--- src/rtl/ptpv2_defines.sv ---
// Shared PTPv2 time-format constants and the packed timestamp record used by
// the capture pipeline and its queue.
package ptpv2_defines;

   localparam int SEC_W = 48;
   localparam int NS_W  = 32;
   localparam int FNS_W = 16;
   localparam int STD_W = 80;

   localparam logic [NS_W-1:0] NS_PER_SEC = 32'd1_000_000_000;

   typedef struct packed {
      logic [SEC_W-1:0] sec;
      logic [NS_W-1:0]  ns;
   } ptp_time_t;

endpackage

--- src/rtl/ptp_ts_fifo.sv ---
// Generic synchronous first-word-fall-through FIFO with occupancy count.
// Head data reads as zero while empty; a push into a full queue is dropped and flagged.
module ptp_ts_fifo #(
   parameter int WIDTH = 8,
   parameter int AW    = 2
) (
   input  logic             clk,
   input  logic             rst_n,
   input  logic             push,
   input  logic [WIDTH-1:0] din,
   input  logic             pop_req,
   output logic             valid,
   output logic [WIDTH-1:0] dout,
   output logic [AW:0]      cnt,
   output logic             drop
);

   localparam int          DEPTH    = 1 << AW;
   localparam logic [AW:0] FULL_CNT = (AW+1)'(DEPTH);

   logic [WIDTH-1:0] mem [DEPTH];
   logic [AW-1:0]    wr_ptr;
   logic [AW-1:0]    rd_ptr;
   logic [AW:0]      count;
   logic             full;
   logic             pop;
   logic             wr;

   assign full  = (count == FULL_CNT);
   assign valid = (count != '0);
   assign pop   = valid & pop_req;
   // A full queue still accepts a write when the head leaves in the same cycle.
   assign wr    = push & (~full | pop);
   assign drop  = push & full & ~pop;
   assign cnt   = count;
   assign dout  = valid ? mem[rd_ptr] : '0;

   always_ff @(posedge clk or negedge rst_n) begin
      if (!rst_n) begin
         wr_ptr <= '0;
         rd_ptr <= '0;
         count  <= '0;
      end else begin
         if (wr)
            wr_ptr <= wr_ptr + 1'b1;
         if (pop)
            rd_ptr <= rd_ptr + 1'b1;
         case ({wr, pop})
            2'b10:   count <= count + 1'b1;
            2'b01:   count <= count - 1'b1;
            default: count <= count;
         endcase
      end
   end

   always_ff @(posedge clk) begin
      if (wr)
         mem[wr_ptr] <= din;
   end

endmodule

--- src/rtl/ptp_ts_capture.sv ---
// Start-of-frame timestamp capture: snapshots RTC time, applies latency
// correction with ns-to-seconds carry, and queues tagged results.
module ptp_ts_capture
   import ptpv2_defines::*;
#(
   parameter int FIFO_AW = 2,
   parameter int TAG_W   = 16
) (
   input  logic               rtc_clk,
   input  logic               rtc_rst_n,
   input  logic [STD_W-1:0]   rtc_std_i,
   input  logic [FNS_W-1:0]   rtc_fns_i,
   input  logic               sof_i,
   input  logic [TAG_W-1:0]   tag_i,
   input  logic               lat_en_i,
   input  logic [15:0]        lat_ns_i,
   input  logic               ts_ready_i,
   output logic               ts_valid_o,
   output logic [STD_W-1:0]   ts_std_o,
   output logic [FNS_W-1:0]   ts_fns_o,
   output logic [TAG_W-1:0]   ts_tag_o,
   output logic [FIFO_AW:0]   fifo_cnt_o,
   output logic               ovf_o,
   input  logic               ovf_clr_i
);

   localparam int ENTRY_W = STD_W + FNS_W + TAG_W;

   // Input ns < 1e9 and latency < 2^16, so a single subtraction always normalises.
   function automatic ptp_time_t normalize(input logic [SEC_W-1:0] sec,
                                           input logic [NS_W:0]    ns_sum);
      ptp_time_t   t;
      logic [NS_W:0] ns_wrap;
      ns_wrap = ns_sum - {1'b0, NS_PER_SEC};
      if (ns_sum >= {1'b0, NS_PER_SEC}) begin
         t.sec = sec + 1'b1;
         t.ns  = ns_wrap[NS_W-1:0];
      end else begin
         t.sec = sec;
         t.ns  = ns_sum[NS_W-1:0];
      end
      return t;
   endfunction

   logic [STD_W-1:0]   std_p0;
   logic [FNS_W-1:0]   fns_p0;
   logic [TAG_W-1:0]   tag_p0;
   logic               vld_p0;

   logic [SEC_W-1:0]   sec_p1;
   logic [NS_W:0]      ns_sum_p1;
   logic [FNS_W-1:0]   fns_p1;
   logic [TAG_W-1:0]   tag_p1;
   logic               vld_p1;

   ptp_time_t          time_p2;
   logic [ENTRY_W-1:0] entry_p2;
   logic               vld_p2;

   logic [ENTRY_W-1:0] head;
   logic               drop;
   logic [NS_W:0]      lat_add;

   assign lat_add = lat_en_i ? {17'd0, lat_ns_i} : '0;

   always_ff @(posedge rtc_clk or negedge rtc_rst_n) begin
      if (!rtc_rst_n) begin
         vld_p0 <= 1'b0;
         vld_p1 <= 1'b0;
         ovf_o  <= 1'b0;
      end else begin
         vld_p0 <= sof_i;
         vld_p1 <= vld_p0;
         // A fresh overflow outranks a coincident clear.
         if (drop)
            ovf_o <= 1'b1;
         else if (ovf_clr_i)
            ovf_o <= 1'b0;
      end
   end

   // S0: snapshot time and tag on the strobe
   always_ff @(posedge rtc_clk) begin
      if (sof_i) begin
         std_p0 <= rtc_std_i;
         fns_p0 <= rtc_fns_i;
         tag_p0 <= tag_i;
      end
   end

   // S1: add latency correction
   always_ff @(posedge rtc_clk) begin
      if (vld_p0) begin
         sec_p1    <= std_p0[STD_W-1:NS_W];
         ns_sum_p1 <= {1'b0, std_p0[NS_W-1:0]} + lat_add;
         fns_p1    <= fns_p0;
         tag_p1    <= tag_p0;
      end
   end

   // S2: normalise ns overflow into seconds and push
   always_comb begin
      time_p2  = normalize(sec_p1, ns_sum_p1);
      entry_p2 = {time_p2.sec, time_p2.ns, fns_p1, tag_p1};
      vld_p2   = vld_p1;
   end

   ptp_ts_fifo #(
      .WIDTH (ENTRY_W),
      .AW    (FIFO_AW)
   ) u_fifo (
      .clk     (rtc_clk),
      .rst_n   (rtc_rst_n),
      .push    (vld_p2),
      .din     (entry_p2),
      .pop_req (ts_ready_i),
      .valid   (ts_valid_o),
      .dout    (head),
      .cnt     (fifo_cnt_o),
      .drop    (drop)
   );

   assign ts_std_o = head[ENTRY_W-1 -: STD_W];
   assign ts_fns_o = head[TAG_W +: FNS_W];
   assign ts_tag_o = head[TAG_W-1:0];

endmodule

--- config.mk ---
export PLATFORM = asap7
export DESIGN_NAME = ptp_ts_capture
export DESIGN_NICKNAME = d
export VERILOG_FILES = /design/src/rtl/ptpv2_defines.sv /design/src/rtl/ptp_ts_fifo.sv /design/src/rtl/ptp_ts_capture.sv
export SDC_FILE = /design/constraint.sdc
export NUM_CORES = 1
export LEC_CHECK = 0
export BUFFER_PORTS_ARGS = -buffer_cell BUFx3_ASAP7_75t_R
export CAP_MARGIN = 40
export CELL_PAD_IN_SITES_DETAIL_PLACEMENT = 0
export CELL_PAD_IN_SITES_GLOBAL_PLACEMENT = 2
export CORE_ASPECT_RATIO = 1.2
export CORE_UTILIZATION = 37
export CORNER = TC
export DETAILED_ROUTE_END_ITERATION = 10
export PLACE_DENSITY_LB_ADDON = 0.1
export SETUP_SLACK_MARGIN = 40.0
export SLEW_MARGIN = 15
export SYNTH_ARGS = -nofsm -noshare
export SYNTH_HDL_FRONTEND = slang
export SYNTH_SLANG_ARGS = --single-unit
--- constraint.sdc ---
# times in ps, capacitances in fF
create_clock -name rtc_clk -period 442 [get_ports rtc_clk]
set_clock_uncertainty 5 [all_clocks]
set_input_delay 22.1 -clock rtc_clk [delete_from_list [all_inputs] [get_ports rtc_clk]]
set_output_delay 22.1 -clock rtc_clk [all_outputs]
set_load 0.5 [all_outputs]
--- asap7_excerpts/config.mk ---
# From asap7/config.mk (excerpt)
# A value set with ?= is a default, which the design's own settings replace.
export DONT_USE_CELLS          = *x1p*_ASAP7* *xp*_ASAP7*
export DONT_USE_CELLS          += SDF* ICG*
export IO_PLACER_H             ?= M4
export IO_PLACER_V             ?= M5
export PLACE_DENSITY ?= 0.60
export MIN_ROUTING_LAYER       ?= M2
export MIN_CLK_ROUTING_LAYER   ?= M4
export MAX_ROUTING_LAYER       ?= M7
--- asap7_excerpts/tech.lef ---
# From asap7/lef/asap7_tech_1x_201209.lef (excerpt)
LAYER M1
  TYPE ROUTING ;
  DIRECTION VERTICAL ;
  PITCH 0.036 ;
  WIDTH 0.018 ;
END M1
LAYER M2
  TYPE ROUTING ;
  DIRECTION HORIZONTAL ;
  WIDTH 0.018 ;
  PITCH 0.045 0.036 ;
END M2
LAYER M3
  TYPE ROUTING ;
  DIRECTION VERTICAL ;
  PITCH 0.036 ;
  WIDTH 0.018 ;
END M3
LAYER M4
  TYPE ROUTING ;
  DIRECTION HORIZONTAL ;
  PITCH 0.048 ;
  WIDTH 0.024 ;
END M4
LAYER M5
  TYPE ROUTING ;
  DIRECTION VERTICAL ;
  PITCH 0.048 ;
  WIDTH 0.024 ;
END M5
LAYER M6
  TYPE ROUTING ;
  DIRECTION HORIZONTAL ;
  PITCH 0.064 ;
  WIDTH 0.032 ;
END M6
LAYER M7
  TYPE ROUTING ;
  DIRECTION VERTICAL ;
  PITCH 0.064 ;
  WIDTH 0.032 ;
  TYPE ROUTING ;
  DIRECTION VERTICAL ;
END M7
# From asap7/lef/asap7sc7p5t_28_R_1x_220121a.lef (excerpt)
SITE asap7sc7p5t
  CLASS CORE ;
  SIZE 0.054 BY 0.270 ;
END asap7sc7p5t
--- asap7_excerpts/setRC.tcl ---
# From asap7/setRC.tcl (excerpt)
# Resistance in kohm and capacitance in fF, per um of wire. Final timing uses extracted values instead.
set_layer_rc -layer M2 -resistance 4.62311E-02 -capacitance 1.84542E-01
set_layer_rc -layer M3 -resistance 3.63251E-02 -capacitance 1.53955E-01
set_layer_rc -layer M4 -resistance 2.03083E-02 -capacitance 1.89434E-01
set_layer_rc -layer M5 -resistance 1.93005E-02 -capacitance 1.71593E-01
set_layer_rc -layer M6 -resistance 1.18619E-02 -capacitance 1.76146E-01
set_layer_rc -layer M7 -resistance 1.25311E-02 -capacitance 1.47030E-01
set_wire_rc -signal -resistance 3.23151E-02 -capacitance 1.73323E-01
set_wire_rc -clock -resistance 5.13971E-02 -capacitance 1.44549E-01
--- asap7_excerpts/cells.lib ---
/* An excerpt, not the whole library; the values are those that the flow read. It holds, for a
   selection of cell families, the type with the most instances after synthesis of run 1. Some cells
   of the worst setup path after layout of run 1 are included. Delay tables are given for some arcs
   of that path, cut to the rows and columns near its slews and loads. Where several tables fit an
   arc's edges, the slowest sets its delay; tables that set no delay on this path are left out.
   Further tables are examples, with their first few index points only. All files have the units and
   conditions of the first. Other cells, attributes and tables are omitted. */
/* asap7/lib/NLDM/asap7sc7p5t_AO_RVT_TT_nldm_211120.lib.gz */
library (asap7sc7p5t_AO_RVT_TT_nldm_211120) {
  delay_model : table_lookup;
  capacitive_load_unit (1,ff);
  leakage_power_unit : "1pW";
  time_unit : "1ps";
  voltage_unit : "1V";
  nom_temperature : 25;
  nom_voltage : 0.7;
  operating_conditions (PVT_0P7V_25C) {
    process : 1;
    temperature : 25;
    voltage : 0.7;
  }
  lu_table_template (delay_template_7x7_x1) {
    variable_1 : input_net_transition;
    variable_2 : total_output_net_capacitance;
  }
  cell (AO21x1_ASAP7_75t_R) {
    area : 0.08748;
    leakage_power () {
      value : 121.333;
    }
    pin (Y) {
      direction : output;
      function : "(A1 * A2) + (B)";
    }
    pin (A1) {
      direction : input;
      capacitance : 0.556025;
    }
    pin (A2) {
      direction : input;
      capacitance : 0.57002;
    }
    pin (B) {
      direction : input;
      capacitance : 0.570737;
    }
  }
  cell (AO21x2_ASAP7_75t_R) {
    area : 0.10206;
    pin (Y) {
      direction : output;
      function : "(A1 * A2) + (B)";
      timing () {
        related_pin : "A2";
        timing_sense : positive_unate;
        timing_type : combinational;
        cell_fall (delay_template_7x7_x1) {
          index_1 ("5, 10, 20");
          index_2 ("1.44, 2.88, 5.76");
          values ( \
            "23.5354, 26.9824, 32.6931", \
            "24.9563, 28.4278, 34.1788", \
            "28.0026, 31.4617, 37.1796" \
          );
        }
      }
    }
    pin (A1) {
      direction : input;
      capacitance : 0.556339;
    }
    pin (A2) {
      direction : input;
      capacitance : 0.5718;
    }
    pin (B) {
      direction : input;
      capacitance : 0.572446;
    }
  }
}
/* asap7/lib/NLDM/asap7sc7p5t_OA_RVT_TT_nldm_211120.lib.gz */
library (asap7sc7p5t_OA_RVT_TT_nldm_211120) {
  cell (OA21x2_ASAP7_75t_R) {
    area : 0.10206;
    leakage_power () {
      value : 177.822;
    }
    pin (Y) {
      direction : output;
      function : "(A1 * B) + (A2 * B)";
    }
    pin (A1) {
      direction : input;
      capacitance : 0.554684;
    }
    pin (A2) {
      direction : input;
      capacitance : 0.584891;
    }
    pin (B) {
      direction : input;
      capacitance : 0.572654;
    }
  }
}
/* asap7/lib/NLDM/asap7sc7p5t_SEQ_RVT_TT_nldm_220123.lib */
library (asap7sc7p5t_SEQ_RVT_TT_nldm_220123) {
  lu_table_template (delay_template_7x7) {
    variable_1 : input_net_transition;
    variable_2 : total_output_net_capacitance;
  }
  power_lut_template (passive_power_template_7x1) {
    variable_1 : input_transition_time;
  }
  cell (DFFHQNx1_ASAP7_75t_R) {
    area : 0.2916;
    leakage_power () {
      value : 229.737;
    }
    pin (QN) {
      direction : output;
      function : "IQN";
      timing () {
        related_pin : "CLK";
        timing_sense : non_unate;
        timing_type : rising_edge;
        cell_fall (delay_template_7x7) {
          index_1 ("10, 20");
          index_2 ("0.72, 1.44, 2.88");
          values ( \
            "47.1353, 52.3665, 60.6831", \
            "50.4067, 55.6394, 63.9543" \
          );
        }
      }
    }
    pin (CLK) {
      direction : input;
      capacitance : 0.474736;
      internal_power () {
        when : "(!D * !QN)";
        fall_power (passive_power_template_7x1) {
          index_1 ("5, 10, 20");
          values ( \
            "0.573837, 0.570405, 0.564506" \
          );
        }
      }
    }
    pin (D) {
      direction : input;
      capacitance : 0.558822;
    }
    ff (IQN,IQNN) {
      clocked_on : "CLK";
      next_state : "!D";
    }
  }
}
/* asap7/lib/NLDM/asap7sc7p5t_SIMPLE_RVT_TT_nldm_211120.lib.gz */
library (asap7sc7p5t_SIMPLE_RVT_TT_nldm_211120) {
  lu_table_template (delay_template_7x7_x1) {
    variable_1 : input_net_transition;
    variable_2 : total_output_net_capacitance;
  }
  cell (AND2x2_ASAP7_75t_R) {
    area : 0.08748;
    leakage_power () {
      value : 149.786;
    }
    pin (Y) {
      direction : output;
      function : "(A * B)";
    }
    pin (A) {
      direction : input;
      capacitance : 0.483326;
    }
    pin (B) {
      direction : input;
      capacitance : 0.526322;
    }
  }
  cell (NAND2x1_ASAP7_75t_R) {
    area : 0.08748;
    leakage_power () {
      value : 91.2355;
    }
    pin (Y) {
      direction : output;
      function : "(!A) + (!B)";
    }
    pin (A) {
      direction : input;
      capacitance : 0.990183;
    }
    pin (B) {
      direction : input;
      capacitance : 0.990331;
    }
  }
  cell (NOR2x1_ASAP7_75t_R) {
    area : 0.08748;
    pin (Y) {
      direction : output;
      function : "(!A * !B)";
      timing () {
        related_pin : "B";
        timing_sense : negative_unate;
        timing_type : combinational;
        cell_rise (delay_template_7x7_x1) {
          index_1 ("10, 20, 40");
          index_2 ("0.72, 1.44");
          values ( \
            "9.71345, 12.7294", \
            "12.2779, 15.8252", \
            "15.6756, 20.4139" \
          );
        }
      }
    }
    pin (A) {
      direction : input;
      capacitance : 1.00136;
    }
    pin (B) {
      direction : input;
      capacitance : 1.01718;
    }
  }
  cell (OR3x1_ASAP7_75t_R) {
    area : 0.08748;
    pin (Y) {
      direction : output;
      function : "(A) + (B) + (C)";
      timing () {
        related_pin : "A";
        timing_sense : positive_unate;
        timing_type : combinational;
        cell_fall (delay_template_7x7_x1) {
          index_1 ("20, 40, 80");
          index_2 ("2.88, 5.76, 11.52");
          values ( \
            "39.1567, 49.4658, 68.614", \
            "44.7739, 55.0552, 74.2353", \
            "53.1983, 63.8639, 83.2008" \
          );
        }
      }
      timing () {
        related_pin : "C";
        timing_sense : positive_unate;
        timing_type : combinational;
        cell_fall (delay_template_7x7_x1) {
          index_1 ("20, 40, 80");
          index_2 ("0.72, 1.44, 2.88");
          values ( \
            "31.1625, 34.7543, 40.6799", \
            "34.8504, 38.4776, 44.4442", \
            "40.131, 43.9123, 50.0861" \
          );
        }
      }
    }
    pin (A) {
      direction : input;
      capacitance : 0.591509;
    }
    pin (B) {
      direction : input;
      capacitance : 0.553062;
    }
    pin (C) {
      direction : input;
      capacitance : 0.553348;
    }
  }
  cell (OR4x1_ASAP7_75t_R) {
    area : 0.10206;
    pin (Y) {
      direction : output;
      function : "(A) + (B) + (C) + (D)";
      timing () {
        related_pin : "D";
        timing_sense : positive_unate;
        timing_type : combinational;
        cell_fall (delay_template_7x7_x1) {
          index_1 ("10, 20, 40");
          index_2 ("1.44, 2.88");
          values ( \
            "41.7428, 48.3407", \
            "43.6281, 50.2253", \
            "47.0284, 53.5922" \
          );
        }
      }
    }
    pin (A) {
      direction : input;
      capacitance : 0.596175;
    }
    pin (B) {
      direction : input;
      capacitance : 0.551855;
    }
    pin (C) {
      direction : input;
      capacitance : 0.547777;
    }
    pin (D) {
      direction : input;
      capacitance : 0.567232;
    }
  }
  cell (XNOR2x2_ASAP7_75t_R) {
    area : 0.16038;
    pin (Y) {
      direction : output;
      function : "(A * B) + (!A * !B)";
      timing () {
        related_pin : "A";
        timing_sense : negative_unate;
        timing_type : combinational;
        when : "!B";
        cell_fall (delay_template_7x7_x1) {
          index_1 ("10, 20, 40");
          index_2 ("1.44, 2.88, 5.76");
          values ( \
            "35.4331, 39.0641, 44.9863", \
            "38.5392, 42.1549, 48.0828", \
            "43.2003, 46.8208, 52.7563" \
          );
        }
      }
    }
    pin (A) {
      direction : input;
      capacitance : 0.972655;
    }
    pin (B) {
      direction : input;
      capacitance : 0.940348;
    }
  }
}
# == Word level (Yosys, flattened, before mapping) ==
# Memory sizes are Yosys's and may differ from the RTL's.
# Index checks and enable logic that the tools add are counted.
# op_classes
bitwise,7
n_reduce_logical,3
n_mux,8
order_cmp,1
n_addsub,7
n_eq_ne,3
# op_table
op,count
$mux 112,1
$mux 80,1
$add 48x1->48 const B,1
$add 32x16->33,1
$ge 33x30->1 const B,1
$sub 32x30->32 const B,1
$mux 16,1
$pmux 3 s2,1
$add 2x1->2 const B,2
$and 1x1->1,4
$mux 1,4
$reduce_bool 2->1,2
$add 3x1->3 const B,1
$eq 3x3->1 const B,1
$reduce_bool 3->1,1
$sub 3x1->3 const B,1
$eq 2x1->1 const B,1
$eq 2x2->1 const B,1
$not 1->1,2
$or 1x1->1,1
# totals
out_inout_bits,117
ram_bits,448
input_bits,134
elab_cells,43
n_memories,1
ff_bits,235
# memory_table
memory,words,word_bits,rd,rd_ports_with_merged_regs,wr,line_no,source
u_fifo.mem,4,112,1,0,1,ptp_ts_fifo.sv:21,logic [WIDTH-1:0] mem [DEPTH];

# == Longest topological paths before layout ==
# Gate-level depths: netlist of run 1.
# depth
depth_word,6
ltp_mapped,13

# == Modules after synthesis ==
# Synthesis of run 1 repeated with hierarchy kept, for this count alone.
# unflattened
cells_unflattened,3682
hier_area_um2,475.585
# by_module_without_submodules
mod,seq_area_each_um2,cells_each,area_each_um2,n_inst
ptp_ts_fifo,133.290,2381,304.737,1
ptp_ts_capture,66.747,1301,170.848,1

# == Least setup slack after synthesis of run 1 ==
# OpenSTA, ideal clock, no wires.
# synth_path
kind,reg2reg
startpoint,reg sec_p1[0]
endpoint,mem u_fifo.mem[0][105] in the netlist's numbering
setup_ps,20.1
path_buffers,1
path_stages_with_launch,10
arrival_time_ps,425.7
path_slack_ps,-8.7
path_cell_list,DFFHQNx1 -> OR3x1 -> OR4x1 -> OR5x1 -> OR4x1 -> OR3x1 -> BUFx3 -> OR3x1 -> XOR2x2 -> AO21x1
# synth_between
elab_chain_cells,2
# synth_lines
item,line_no,source
"start, declared",ptp_ts_capture.sv:50,logic [SEC_W-1:0] sec_p1;
"start signal, assigned",ptp_ts_capture.sv:94,sec_p1 <= std_p0[STD_W-1:NS_W];
$add 48x1->48,ptp_ts_capture.sv:36,t.sec = sec + 1'b1;
$mux 80,ptp_ts_capture.sv:35,"if (ns_sum >= {1'b0, NS_PER_SEC}) begin"
"end, declared",ptp_ts_fifo.sv:21,
# Every way passes these cells.

# == Worst setup path in the final report of run 1 ==
# layout_path
startpoint,reg sec_p1[3]
endpoint,mem u_fifo.mem[2][111] in the netlist's numbering
# Same word-level chain as after synthesis.

# == Cells and area after synthesis of run 1, for the excerpt's cell types ==
# synth_cells_by_type
cell_type,count,total_area_um2
DFFHQNx1,673,196.247
NAND2x1,395,34.555
AO21x1,361,31.580
AND2x2,334,29.218
OA21x2,281,28.679
NOR2x1,264,23.095
XNOR2x2,66,10.585
OR3x1,53,4.636
OR4x1,16,1.633
AO21x2,4,0.408
other types (28),1137,105.311
all cells,3584,465.948

# == Worst setup path after layout of run 1, arc by arc ==
# Extracted parasitics: loads include the wires, and delays are computed at the effective capacitance, not at the whole load.
# layout_launch
kind,reg2reg
launch_clk_at_ps,100.6
# layout_path_arcs
cell_type,arc,edges,input_wire_delay_ps,input_transition_ps,fanout,output_load_fF,arc_delay_ps
DFFHQNx1,CLK -> QN,rise -> fall,0.0,16.5,2,1.35,53.8
OR3x1,C -> Y,fall -> fall,0.1,24.1,2,1.44,35.4
OR4x1,C -> Y,fall -> fall,0.2,17.1,2,1.42,42.3
OR5x1,B -> Y,fall -> fall,0.2,19.2,2,3.03,55.3
OR4x1,D -> Y,fall -> fall,1.2,34.4,2,2.31,49.9
OR3x1,A -> Y,fall -> fall,0.4,25.9,3,3.61,43.0
OR5x1,D -> Y,fall -> fall,1.0,33.0,3,3.32,63.5
NOR2x1,B -> Y,fall -> rise,0.6,36.0,1,1.17,17.8
XNOR2x2,A -> Y,rise -> fall,0.1,21.5,4,2.71,42.0
AO21x2,A2 -> Y,fall -> fall,0.2,16.5,1,0.73,25.2
# layout_capture
arrival_time_ps,532.7
required_time_ps,525.6
path_slack_ps,-7.1

==> results of run 1 <==
==> worst reg2reg max path, stage by stage, from the launching register on <==
cell	delay [ps]
DFFHQNx1	54
OR3x1	36
OR4x1	43
OR5x1	55
OR4x1	51
OR3x1	43
OR5x1	65
NOR2x1	18
XNOR2x2	42
AO21x2	25
==> timing repair <==
action / 4_1_cts / 5_1_grt
hold buffers: 592 / 0
setup endpoints to repair: 230 / 206
endpoints found under the hold margin: 137 / 0
pin swaps: 45 / 48
setup buffers: 30 / 23
gates resized for setup: 30 / 47
cloned: 3 / 9
==> flip-flops by register name, summed over array words and instances (netlist names), 3 cells and up <==
name        flops
u_fifo.mem    448
tag_p1         16
fns_p1         16
std_p0         80
tag_p0         16
sec_p1         48
u_fifo.cnt      3
fns_p0         16
ns_sum_p1      33
==> cells in the mapped netlist, types with 3 or more instances <==
cell         count  share of area, %
DFFHQNx1       673                42
NAND2x1        395               7.4
AO21x1         361               6.8
AND2x2         334               6.3
OA21x2         281               6.2
INVx1          279               2.6
NOR2x1         264               5.0
BUFx2          261               4.1
OA211x2        243               6.1
AOI21x1        177               4.4
XNOR2x2         66               2.3
OR3x1           53               1.0
OAI21x1         33              0.83
XOR2x2          31               1.1
AND3x1          17              0.32
OR2x2           16              0.30
OR4x1           16              0.35
AO22x1          12              0.34
AO32x1          12              0.30
DFFASRHQNx1     10              0.81
AND4x1           9              0.20
OR5x1            7              0.18
AO211x2          5              0.25
AO21x2           4             0.088
AO221x1          4              0.13
MAJx2            3             0.084
==> power groups by stage <==
stage | clock (mW) | combinational, mW | sequential (mW)
global route | 1.51 | 4.61 | 3.49
floorplan | 0 | 3.19 | 3.48
detailed placement | 0 | 4.10 | 3.53
finish | 1.44 | 4.36 | 3.46
CTS | 1.46 | 4.26 | 3.46
global placement | 0 | 4.07 | 3.52
==> cell families after synthesis <==
group | share of synthesized area (%)
adder cells (fa/ha/maj) | 0.1283
buffers and inverters | 6.721
AND/OR/NAND/NOR | 21.11
other | 0.009387
flip-flops | 42.93
AO/OA/AOI/OAI | 25.76
XOR/XNOR | 3.339
==> final timing paths <==
path | from | endpoint
max | sec_p1[3]$_DFFE_PP_ | u_fifo.mem[2][111]$_DFFE_PP_
min | rtc_rst_n | ovf_o$_DFFE_PN0P_
max reg2reg | sec_p1[3]$_DFFE_PP_ | u_fifo.mem[2][111]$_DFFE_PP_
min reg2reg | fns_p0[10]$_DFFE_PP_ | fns_p1[10]$_DFFE_PP_
max in group asynchronous | rtc_rst_n | u_fifo.rd_ptr[1]$_DFFE_PN0P_
min in group rtc_clk | rtc_std_i[79] | std_p0[79]$_DFFE_PP_
==> area by class of cell <==
type | count | area (µm²)
timing repair inverter | 1 | 0.05832
timing repair buffer | 1011 | 86.18
tap | 358 | 10.44
fill | 6180 | 686.5
clock buffer | 67 | 16.37
tie | 10 | 0.4374
multi-input combinational | 2359 | 235.6
sequential | 683 | 200.1
clock inverter | 6 | 0.6415
inverter | 279 | 12.54
==> stage by stage <==
stage               cell area, µm²  cells  total power, mW  setup slack (ps)  TNS [ps]
floorplan                    466.7   3593            6.673            -7.580    -110.0
global placement             491.7   4044            7.588            -6.927    -91.76
detailed placement           491.7   4044            7.628            -7.789    -121.6
CTS                          555.7   4742            9.180            -12.51    -64.56
global route                 562.4   4774            9.617            -21.11    -422.4
finish                       562.4   4774            9.255            -7.111    -26.69
==> per-layer routing <==
layer / vias up / part of all wire (%) / GRT usage (%) / wire (µm)
M7: - / 0 / 0 / 0
M5: 0 / 2.0 / 1.331 / 217
M1: 13431 / - / - / -
M3: 1140 / 49 / 19.57 / 5500
M2: 18378 / 43 / 22.13 / 4749
M6: 0 / 0 / 0 / 0
M4: 174 / 5.9 / 1.631 / 661
==> impl_metrics.py, run 1 <==
metrics = {
    "cts": {
        "clockBufferDepth": 3,
        "clock_sinks": 683,
        "htreeDepth": 2,
        "cts-root-buf": "BUFx8",
        "cts_made_buffers": 40,
        "path_clk_slew_ps": 17,
        "insertion_delay_ps": 102,
        "cts_tree": "built",
    },
    "yosys": {
        "synth_area_per_cell_um2": 0.1300,
        "async_reset_ff_share_pct": 1.464,
        "synth_cell_types": 38,
        "ys_seq_elements": 683,
        "synth-seq-area-share_pct": 42.93,
        "netlist_instances": 3584,
        "netlist_area_um2": 465.9,
        "synth_ff_type": "DFFHQNx1",
        "ys_warn_count": 1,
    },
    "timing": {
        "hold_slack_ps": 8.955,
        "setup_viol": 4,
        "setup_ws_ps": -7.111,
        "tightestPinTransition_ps": 221.8,
        "maxSlewViolCount": 0,
        "rsz0062_at_grt": "true",
        "hold_viol_final": 0,
        "clock.fmax_mhz": 2227,
        "fin_crit_sh_pct": 101.6,
        "slew_headroom_pct": 30.70,
        "fin_crit_ps": 449.1,
    },
    "global_route": {
        "grt_pass1_vias": 31433,
        "track_usage_pct": 9.232,
        "grt_overflow": 0,
        "grt_pass1_wl_um": 16740,
        "grt_max_degree": 126,
    },
    "final_layout": {
        "syn2layout_area_growth_pct": 20.70,
        "final_util_pct": 45.03,
        "final_common_cell": "DFFHQNx1",
        "final_cell_mix": "DFFHQNx1, BUFx2, NAND2x1, BUFx3, AO21x1",
        "nets": 4520,
        "n_antenna_cell": 0,
        "drive_gt1_share_pct": 47.55,
    },
    "pwr": {
        "combPwrFrac_pct": 47.1,
        "p_sw_share_pct": 32.24,
        "p_int_mw": 6.271,
        "leakagePower_nw": 483.0,
        "seqPwrFrac_pct": 37.4,
        "switching_power_mw": 2.983,
        "clockPowerShare_pct": 15.5,
        "powerDensity_nw_per_um2": 16460,
        "peakVddDrop_mv": 6.905,
    },
    "setup_path": {
        "worstRegToRegCells": 9,
        "path_cells": "OR3x1 > OR4x1 > OR5x1 > OR4x1 > OR3x1 > OR5x1 > NOR2x1 > XNOR2x2 > AO21x2",
        "critPathTopFamily": "simple AND/OR/NAND/NOR gates",
        "crit_type": "register to register",
        "path_buf_inv": 0,
        "worst-path-stages": 9,
        "slowest_delay_ps": 64,
        "rrSetupSlack_ps": -7,
        "required_ps": 526,
        "worstSetupEndpointType": "register",
        "crit_path_top_delay_cell": "OR5x1",
        "cp_max_fo": 4,
        "worstSetupStartpointType": "register",
        "arrival_ps": 533,
    },
    "placed_design": {
        "port_buffers": 250,
        "hpwl_um": 6676,
        "gp_congestion": 0.5387,
    },
    "floorplanning": {
        "core_um2": 1249,
        "fp-row-count": 143,
        "initial_core_util_pct": 37.31,
        "die_w_um": 34.39,
        "die_h_um": 40.87,
        "pin_count": 251,
        "dieArea_um2": 1406,
    },
    "worst_hold_path": {
        "hold_path.class": "input port to async pin",
    },
    "routing": {
        "routed_wl_um": 11130,
        "routedWlPerCell_um": 2.331,
        "ant_nets": 0,
        "drtIter0Drc": 712,
        "vias_per_cell": 6.938,
        "drc": 0,
        "vias": 33123,
        "dr.pass1.iters": 4,
    },
    "run": {
        "max_cap_violations": 0,
    },
    "status": {
        "violations": "setup timing",
        "status": "finished, violations left",
    },
}
No activity file was read; power rests on OpenSTA's default activity.
==> run 2: changes to the inputs <==
--- a/config.mk
+++ b/config.mk
@@ -5,16 +5,17 @@
 export SDC_FILE = /design/constraint.sdc
 export NUM_CORES = 1
 export LEC_CHECK = 0
-export BUFFER_PORTS_ARGS = -buffer_cell BUFx3_ASAP7_75t_R
 export CAP_MARGIN = 40
 export CELL_PAD_IN_SITES_DETAIL_PLACEMENT = 0
 export CELL_PAD_IN_SITES_GLOBAL_PLACEMENT = 2
 export CORE_ASPECT_RATIO = 1.2
-export CORE_UTILIZATION = 37
+export CORE_UTILIZATION = 38
 export CORNER = TC
 export DETAILED_ROUTE_END_ITERATION = 10
+export DONT_BUFFER_PORTS = 1
 export PLACE_DENSITY_LB_ADDON = 0.1
 export SETUP_SLACK_MARGIN = 40.0
+export SKIP_CTS_REPAIR_TIMING = 1
 export SLEW_MARGIN = 15
 export SYNTH_ARGS = -nofsm -noshare
 export SYNTH_HDL_FRONTEND = slang
==> run 2 against run 1 <==
Net effect:
- the flow still finishes with violations (setup timing)
- first-iteration DRC count fell by 29%
- worst hold slack got worse by 1.8 ps
- combinational power fell by 11%
- flip-flop and latch count did not move
- wire length barely moved
- worst setup slack got worse by 0.45 ps
- clock power barely moved
- fmax barely moved
- count of clock-buffer cells in the layout fell by 3
- power fell by 5.1%
- cell area fell by 2.9%
- global-route usage fell by 0.36 points
- critical path type unchanged
- critical endpoint is now u_fifo.mem[2][93]$_DFFE_PP_
- largest cell class unchanged
- highest routed layer unchanged
==> impl_metrics.py, run 2 (synthesized netlist as in run 1, its figures left out) <==
metrics = {
    "placed_design": {
        "dpl_worst_slack_ps": -17.78,
        "port_buffers": 0,
        "dpl-instance-area_um2": 468.5,
        "gp_congestion": 0.5332,
        "hpwl_um": 6483,
    },
    "routing": {
        "vias_per_cell": 7.028,
        "dr.pass1.iters": 4,
        "routed_wl_um": 11130,
        "routedWlPerCell_um": 2.408,
        "ant_nets": 0,
        "vias": 32476,
        "drtIter0Drc": 506,
        "drc": 0,
    },
    "floorplanning": {
        "fp-row-count": 141,
        "die_h_um": 40.36,
        "pin_count": 251,
        "core_um2": 1215,
        "initial_core_util_pct": 38.35,
        "dieArea_um2": 1371,
        "die_w_um": 33.97,
    },
    "global_route": {
        "m4_usage_pct": 3.211,
        "track_usage_pct": 8.876,
        "grt_overflow": 0,
        "grt_pass1_vias": 27129,
        "grt_pass1_wl_um": 15420,
        "m2_usage_pct": 20.38,
        "m3_usage_pct": 18.14,
        "globalRoute.busiestLayer": "M2",
        "grt_max_degree": 226,
    },
    "pwr": {
        "leakagePower_nw": 460.3,
        "peakVddDrop_mv": 5.834,
        "powerDensity_nw_per_um2": 16080,
    },
    "cts": {
        "clockBufferDepth": 3,
        "cts_made_buffers": 40,
        "htreeDepth": 2,
        "clock_sinks": 683,
        "insertion_delay_ps": 99,
        "path_clk_slew_ps": 17,
        "cts-root-buf": "BUFx8",
        "cts_tree": "built",
    },
    "setup_path": {
        "path_cells": "OR3x1 > OR4x1 > OR5x1 > OR4x1 > OR3x2 > BUFx3 > BUFx6f > OR3x1 > XOR2x2 > OA21x2",
        "rrSetupSlack_ps": -8,
        "critPathTopFamily": "simple AND/OR/NAND/NOR gates",
        "required_ps": 518,
        "cp_max_fo": 4,
        "r2r-start": "sec_p1[3]$_DFFE_PP_",
        "worstSetupStartpointType": "register",
        "path_buf_inv": 2,
        "worstSetupEndpointType": "register",
        "crit_type": "register to register",
        "critPathLaunch": "sec_p1[3]$_DFFE_PP_",
        "slowest_delay_ps": 54,
        "crit_path_top_delay_cell": "OR5x1",
        "arrival_ps": 525,
    },
    "timing": {
        "fin_crit_ps": 449.6,
        "setup_tns_ps": -67.37,
        "setup_viol": 12,
        "hold_viol_final": 0,
        "clock.fmax_mhz": 2224,
        "setup_ws_ps": -7.558,
        "fin_crit_sh_pct": 101.7,
        "rsz0062_at_grt": "true",
        "slew_headroom_pct": 4.344,
        "tightestPinTransition_ps": 306.1,
        "maxSlewViolCount": 0,
    },
    "status": {
        "status": "finished, violations left",
        "violations": "setup timing",
    },
    "final_layout": {
        "final_cell_mix": "BUFx2, DFFHQNx1, NAND2x1, AO21x1, AND2x2",
        "largest_reg_flops": 448,
        "top_regs": "u_fifo.mem x448, std_p0 x80, sec_p1 x48",
        "n_antenna_cell": 0,
        "syn2layout_area_growth_pct": 17.21,
        "drive_gt1_share_pct": 45.57,
        "final_common_cell": "BUFx2",
        "nets": 4374,
        "regMostFlops": "u_fifo.mem",
        "design_area_um2": 546.1,
    },
    "worst_hold_path": {
        "hp-start": "rtc_std_i[72]",
        "hold_path.class": "input port to register",
    },
    "run": {
        "max_cap_violations": 0,
    },
}
run 2: cell types whose count changed in the layout (fill, tap and decap cells not counted), moves of 3 or more:
cell / before / now
INVx5: 2 / 5
BUFx2: 604 / 730
BUFx3: 362 / 94
NAND2x2: 10 / 2
NAND2x1: 385 / 393
BUFx4f: 11 / 5
run 2: final timing paths:
path | end | cells after the start
setup / recovery | u_fifo.mem[2][93]$_DFFE_PP_ | 10
max in group asynchronous | u_fifo.wr_ptr[1]$_DFFE_PN0P_ | 7
hold reg to reg | sec_p1[45]$_DFFE_PP_ | 1
min in group asynchronous | u_fifo.cnt[1]$_DFFE_PN0P_ | 7
setup reg to reg | u_fifo.mem[2][93]$_DFFE_PP_ | 10
hold / removal | std_p0[72]$_DFFE_PP_ | 6
run 2: final cells by class:
type / instances / area [µm²]
fillers: 5941 / 668.8
clock inverters: 7 / 0.6707
repair inverters: 1 / 0.05832
multi-input cells: 2360 / 235.4
repair buffers: 864 / 70.19
flip-flops and latches: 683 / 200.1
well taps: 353 / 10.29
inverters: 279 / 12.36
tie cells: 10 / 0.4374
clock buffers: 64 / 16.69
run 2: layer usage:
metal / wire [µm] / share of wire [%] / vias to the layer above
M7: 0 / 0 / -
M6: 0 / 0 / 0
M5: 227 / 2.0 / 0
M4: 903 / 8.1 / 171
M3: 5571 / 50 / 1163
M2: 4425 / 40 / 18003
M1: - / - / 13139
run 2: power breakdown:
group          switching, mW  internal [mW]  leakage [nW]
Clock                  0.667          0.798          26.6
Combinational           1.79           2.07           278
Sequential             0.417           3.04           156
run 2: worst register-to-register path, delay by kind of cell (launching register included):
family	cells	stage delay [ps]
simple gates	6	265
compound gates	1	23
buf+inv	2	43
xor+xnor	1	41
flops	1	54
run 2: stage by stage:
step | hold slack (ps) | power, mW | instances | utilization [%]
final | 7.133 | 8.780 | 4621 | 44.95
after global routing | 0.3012 | 9.138 | 4621 | 44.95
after global placement | -3.754 | 7.124 | 3781 | 38.56
after floorplan | -4.063 | 6.673 | 3593 | -
after CTS | -118.4 | 8.602 | 3852 | 39.99
after detailed placement | -3.774 | 7.162 | 3781 | 38.56
==> run 3: changes to the inputs <==
==> constraint.sdc (replaced) <==
# times in ps, capacitances in fF
create_clock -name rtc_clk -period 390 [get_ports rtc_clk]
set_clock_uncertainty 5 [all_clocks]
set_input_delay 19.5 -clock rtc_clk [delete_from_list [all_inputs] [get_ports rtc_clk]]
set_output_delay 19.5 -clock rtc_clk [all_outputs]
set_load 0.5 [all_outputs]
==> run 3 against run 2 <==
Net effect:
- the run still ends with setup timing unresolved
- fmax fell by 0.69%
- final cell count rose by 3.4%
- cell area grew 4.6%
- via count up 3.6%
- sequential power is 13% higher
- count of clock-buffer cells in the layout decreased by 1
- combinational power grew 28%
- clock power is 10% higher
- die area unchanged
- first-iteration DRC count grew 10%
- utilization up 2.0 points
- critical endpoint is now u_fifo.mem[1][111]$_DFFE_PP_
- largest power group unchanged
==> impl_metrics.py, run 3 (synthesized netlist as in run 1, its figures left out) <==
metrics = {
    "floorplanning": {
        "core_um2": 1215,
        "dieArea_um2": 1371,
        "pin_count": 251,
        "die_h_um": 40.36,
        "fp-row-count": 141,
        "die_w_um": 33.97,
        "initial_core_util_pct": 38.35,
    },
    "cts": {
        "cts-root-buf": "BUFx8",
        "clock_sinks": 683,
        "clockBufferDepth": 3,
        "cts_made_buffers": 40,
        "path_clk_slew_ps": 19,
        "htreeDepth": 2,
        "insertion_delay_ps": 102,
        "cts_tree": "built",
    },
    "global_route": {
        "grt_overflow": 0,
        "track_usage_pct": 8.959,
        "grt_max_degree": 226,
        "grt_pass1_wl_um": 15520,
        "grt_pass1_vias": 27523,
    },
    "routing": {
        "vias_per_cell": 7.043,
        "dr.pass1.iters": 4,
        "drc": 0,
        "ant_nets": 0,
        "vias": 33651,
        "drtIter0Drc": 559,
        "routed_wl_um": 11840,
        "routedWlPerCell_um": 2.477,
    },
    "final_layout": {
        "nets": 4531,
        "n_antenna_cell": 0,
        "top_regs": "u_fifo.mem x448, std_p0 x80, sec_p1 x48",
        "final_common_cell": "BUFx2",
        "largest_reg_flops": 448,
        "multiInputGateArea_um2": 236.6,
        "syn2layout_area_growth_pct": 22.55,
        "design_area_um2": 571.0,
        "final_cell_mix": "BUFx2, DFFHQNx1, NAND2x1, AO21x1, AND2x2",
        "drive_gt1_share_pct": 47.84,
        "nFillCells": 6044,
        "regMostFlops": "u_fifo.mem",
        "seq_area_um2": 200.0,
        "final_util_pct": 47.00,
    },
    "setup_path": {
        "arrival_ps": 536,
        "cp_max_fo": 4,
        "worstSetupStartpointType": "register",
        "crit_type": "register to register",
        "critPathLaunch": "sec_p1[0]$_DFFE_PP_",
        "required_ps": 473,
        "r2r-start": "sec_p1[0]$_DFFE_PP_",
        "worstSetupEndpointType": "register",
    },
    "status": {
        "violations": "setup timing",
        "status": "finished, violations left",
    },
    "timing": {
        "rsz0062_at_grt": "true",
        "setup_viol": 100,
        "tightestPinTransition_ps": 318.3,
        "clock.fmax_mhz": 2209,
        "fin_crit_ps": 452.7,
        "fin_crit_sh_pct": 116.1,
        "hold_viol_final": 0,
        "slew_headroom_pct": 0.5459,
        "setup_ws_ps": -62.69,
        "maxSlewViolCount": 0,
    },
    "pwr": {
        "powerDensity_nw_per_um2": 18330,
        "leakagePower_nw": 499.3,
        "peakVddDrop_mv": 6.460,
    },
    "placed_design": {
        "dpl-instance-area_um2": 477.8,
        "hpwl_um": 6711,
        "gp_congestion": 0.5363,
        "port_buffers": 0,
    },
    "run": {
        "max_cap_violations": 0,
    },
    "worst_hold_path": {
        "hold_path.class": "input port to register",
        "hp-start": "lat_ns_i[13]",
    },
}
-- run 3: cell count changes in the layout (fill, tap and decap cells not counted), sizes merged --
| cell | change |
|---|---|
| BUF | +157 |
| AND3 | -1 |
| INV | +1 |
-- run 3: report_power, final --
group | switching, mW | internal (mW)
registers | 0.475 | 3.45
logic | 2.19 | 2.76
clock network | 0.750 | 0.855
-- run 3: path summary, 6_finish.rpt --
kind | endpoint | slack [ps] | cells after the start
min in group asynchronous | u_fifo.rd_ptr[1]$_DFFE_PN0P_ | 15 | 7
setup reg to reg | u_fifo.mem[1][111]$_DFFE_PP_ | -63 | 9
max in group asynchronous | ovf_o$_DFFE_PN0P_ | 339 | 7
hold / removal | ns_sum_p1[13]$_DFFE_PP_ | 7 | 6
setup / recovery | u_fifo.mem[1][111]$_DFFE_PP_ | -63 | 9
hold reg to reg | sec_p1[0]$_DFFE_PP_ | 43 | 1
-- run 3: layer usage --
metal	track usage, %	wire [µm]	vias up
M7	0	0	-
M6	0	0	0
M5	1.607	222	2
M4	3.200	1010	185
M3	18.30	5859	1372
M2	20.56	4745	18641
M1	-	-	13451
-- run 3: per-stage QoR --
step	power, mW	worst slack [ps]	TNS, ps	hold WS (ps)	instances
after floorplan	7.566	-59.41	-3175	-6.663	3593
after global placement	8.155	-68.62	-4953	-6.372	3866
after detailed placement	8.203	-71.21	-5243	-6.393	3866
after CTS	9.783	-81.64	-6709	-119.9	3937
after global routing	10.88	-76.15	-6181	0.1505	4778
final	10.47	-62.69	-4051	6.530	4778
-- run 3: cell type report --
type,instances,share of cell area (%)
tie cells,10,0.07660
clock buffers,63,2.791
flip-flops and latches,683,35.03
inverters,279,2.175
repair buffers,1022,16.56
well taps,353,1.803
clock inverters,8,0.1123
multi-input cells,2359,41.43
repair inverters,1,0.01787
-- run 3: worst max-delay path: stages (launching register included) --
cell and delay, ps:
DFFHQNx1 54, OR3x1 35, OR4x1 49, OR5x1 59, OR4x1 47, OR3x2 42, OR5x1 61, NOR2x1 17
XNOR2x2 41, AO21x2 25
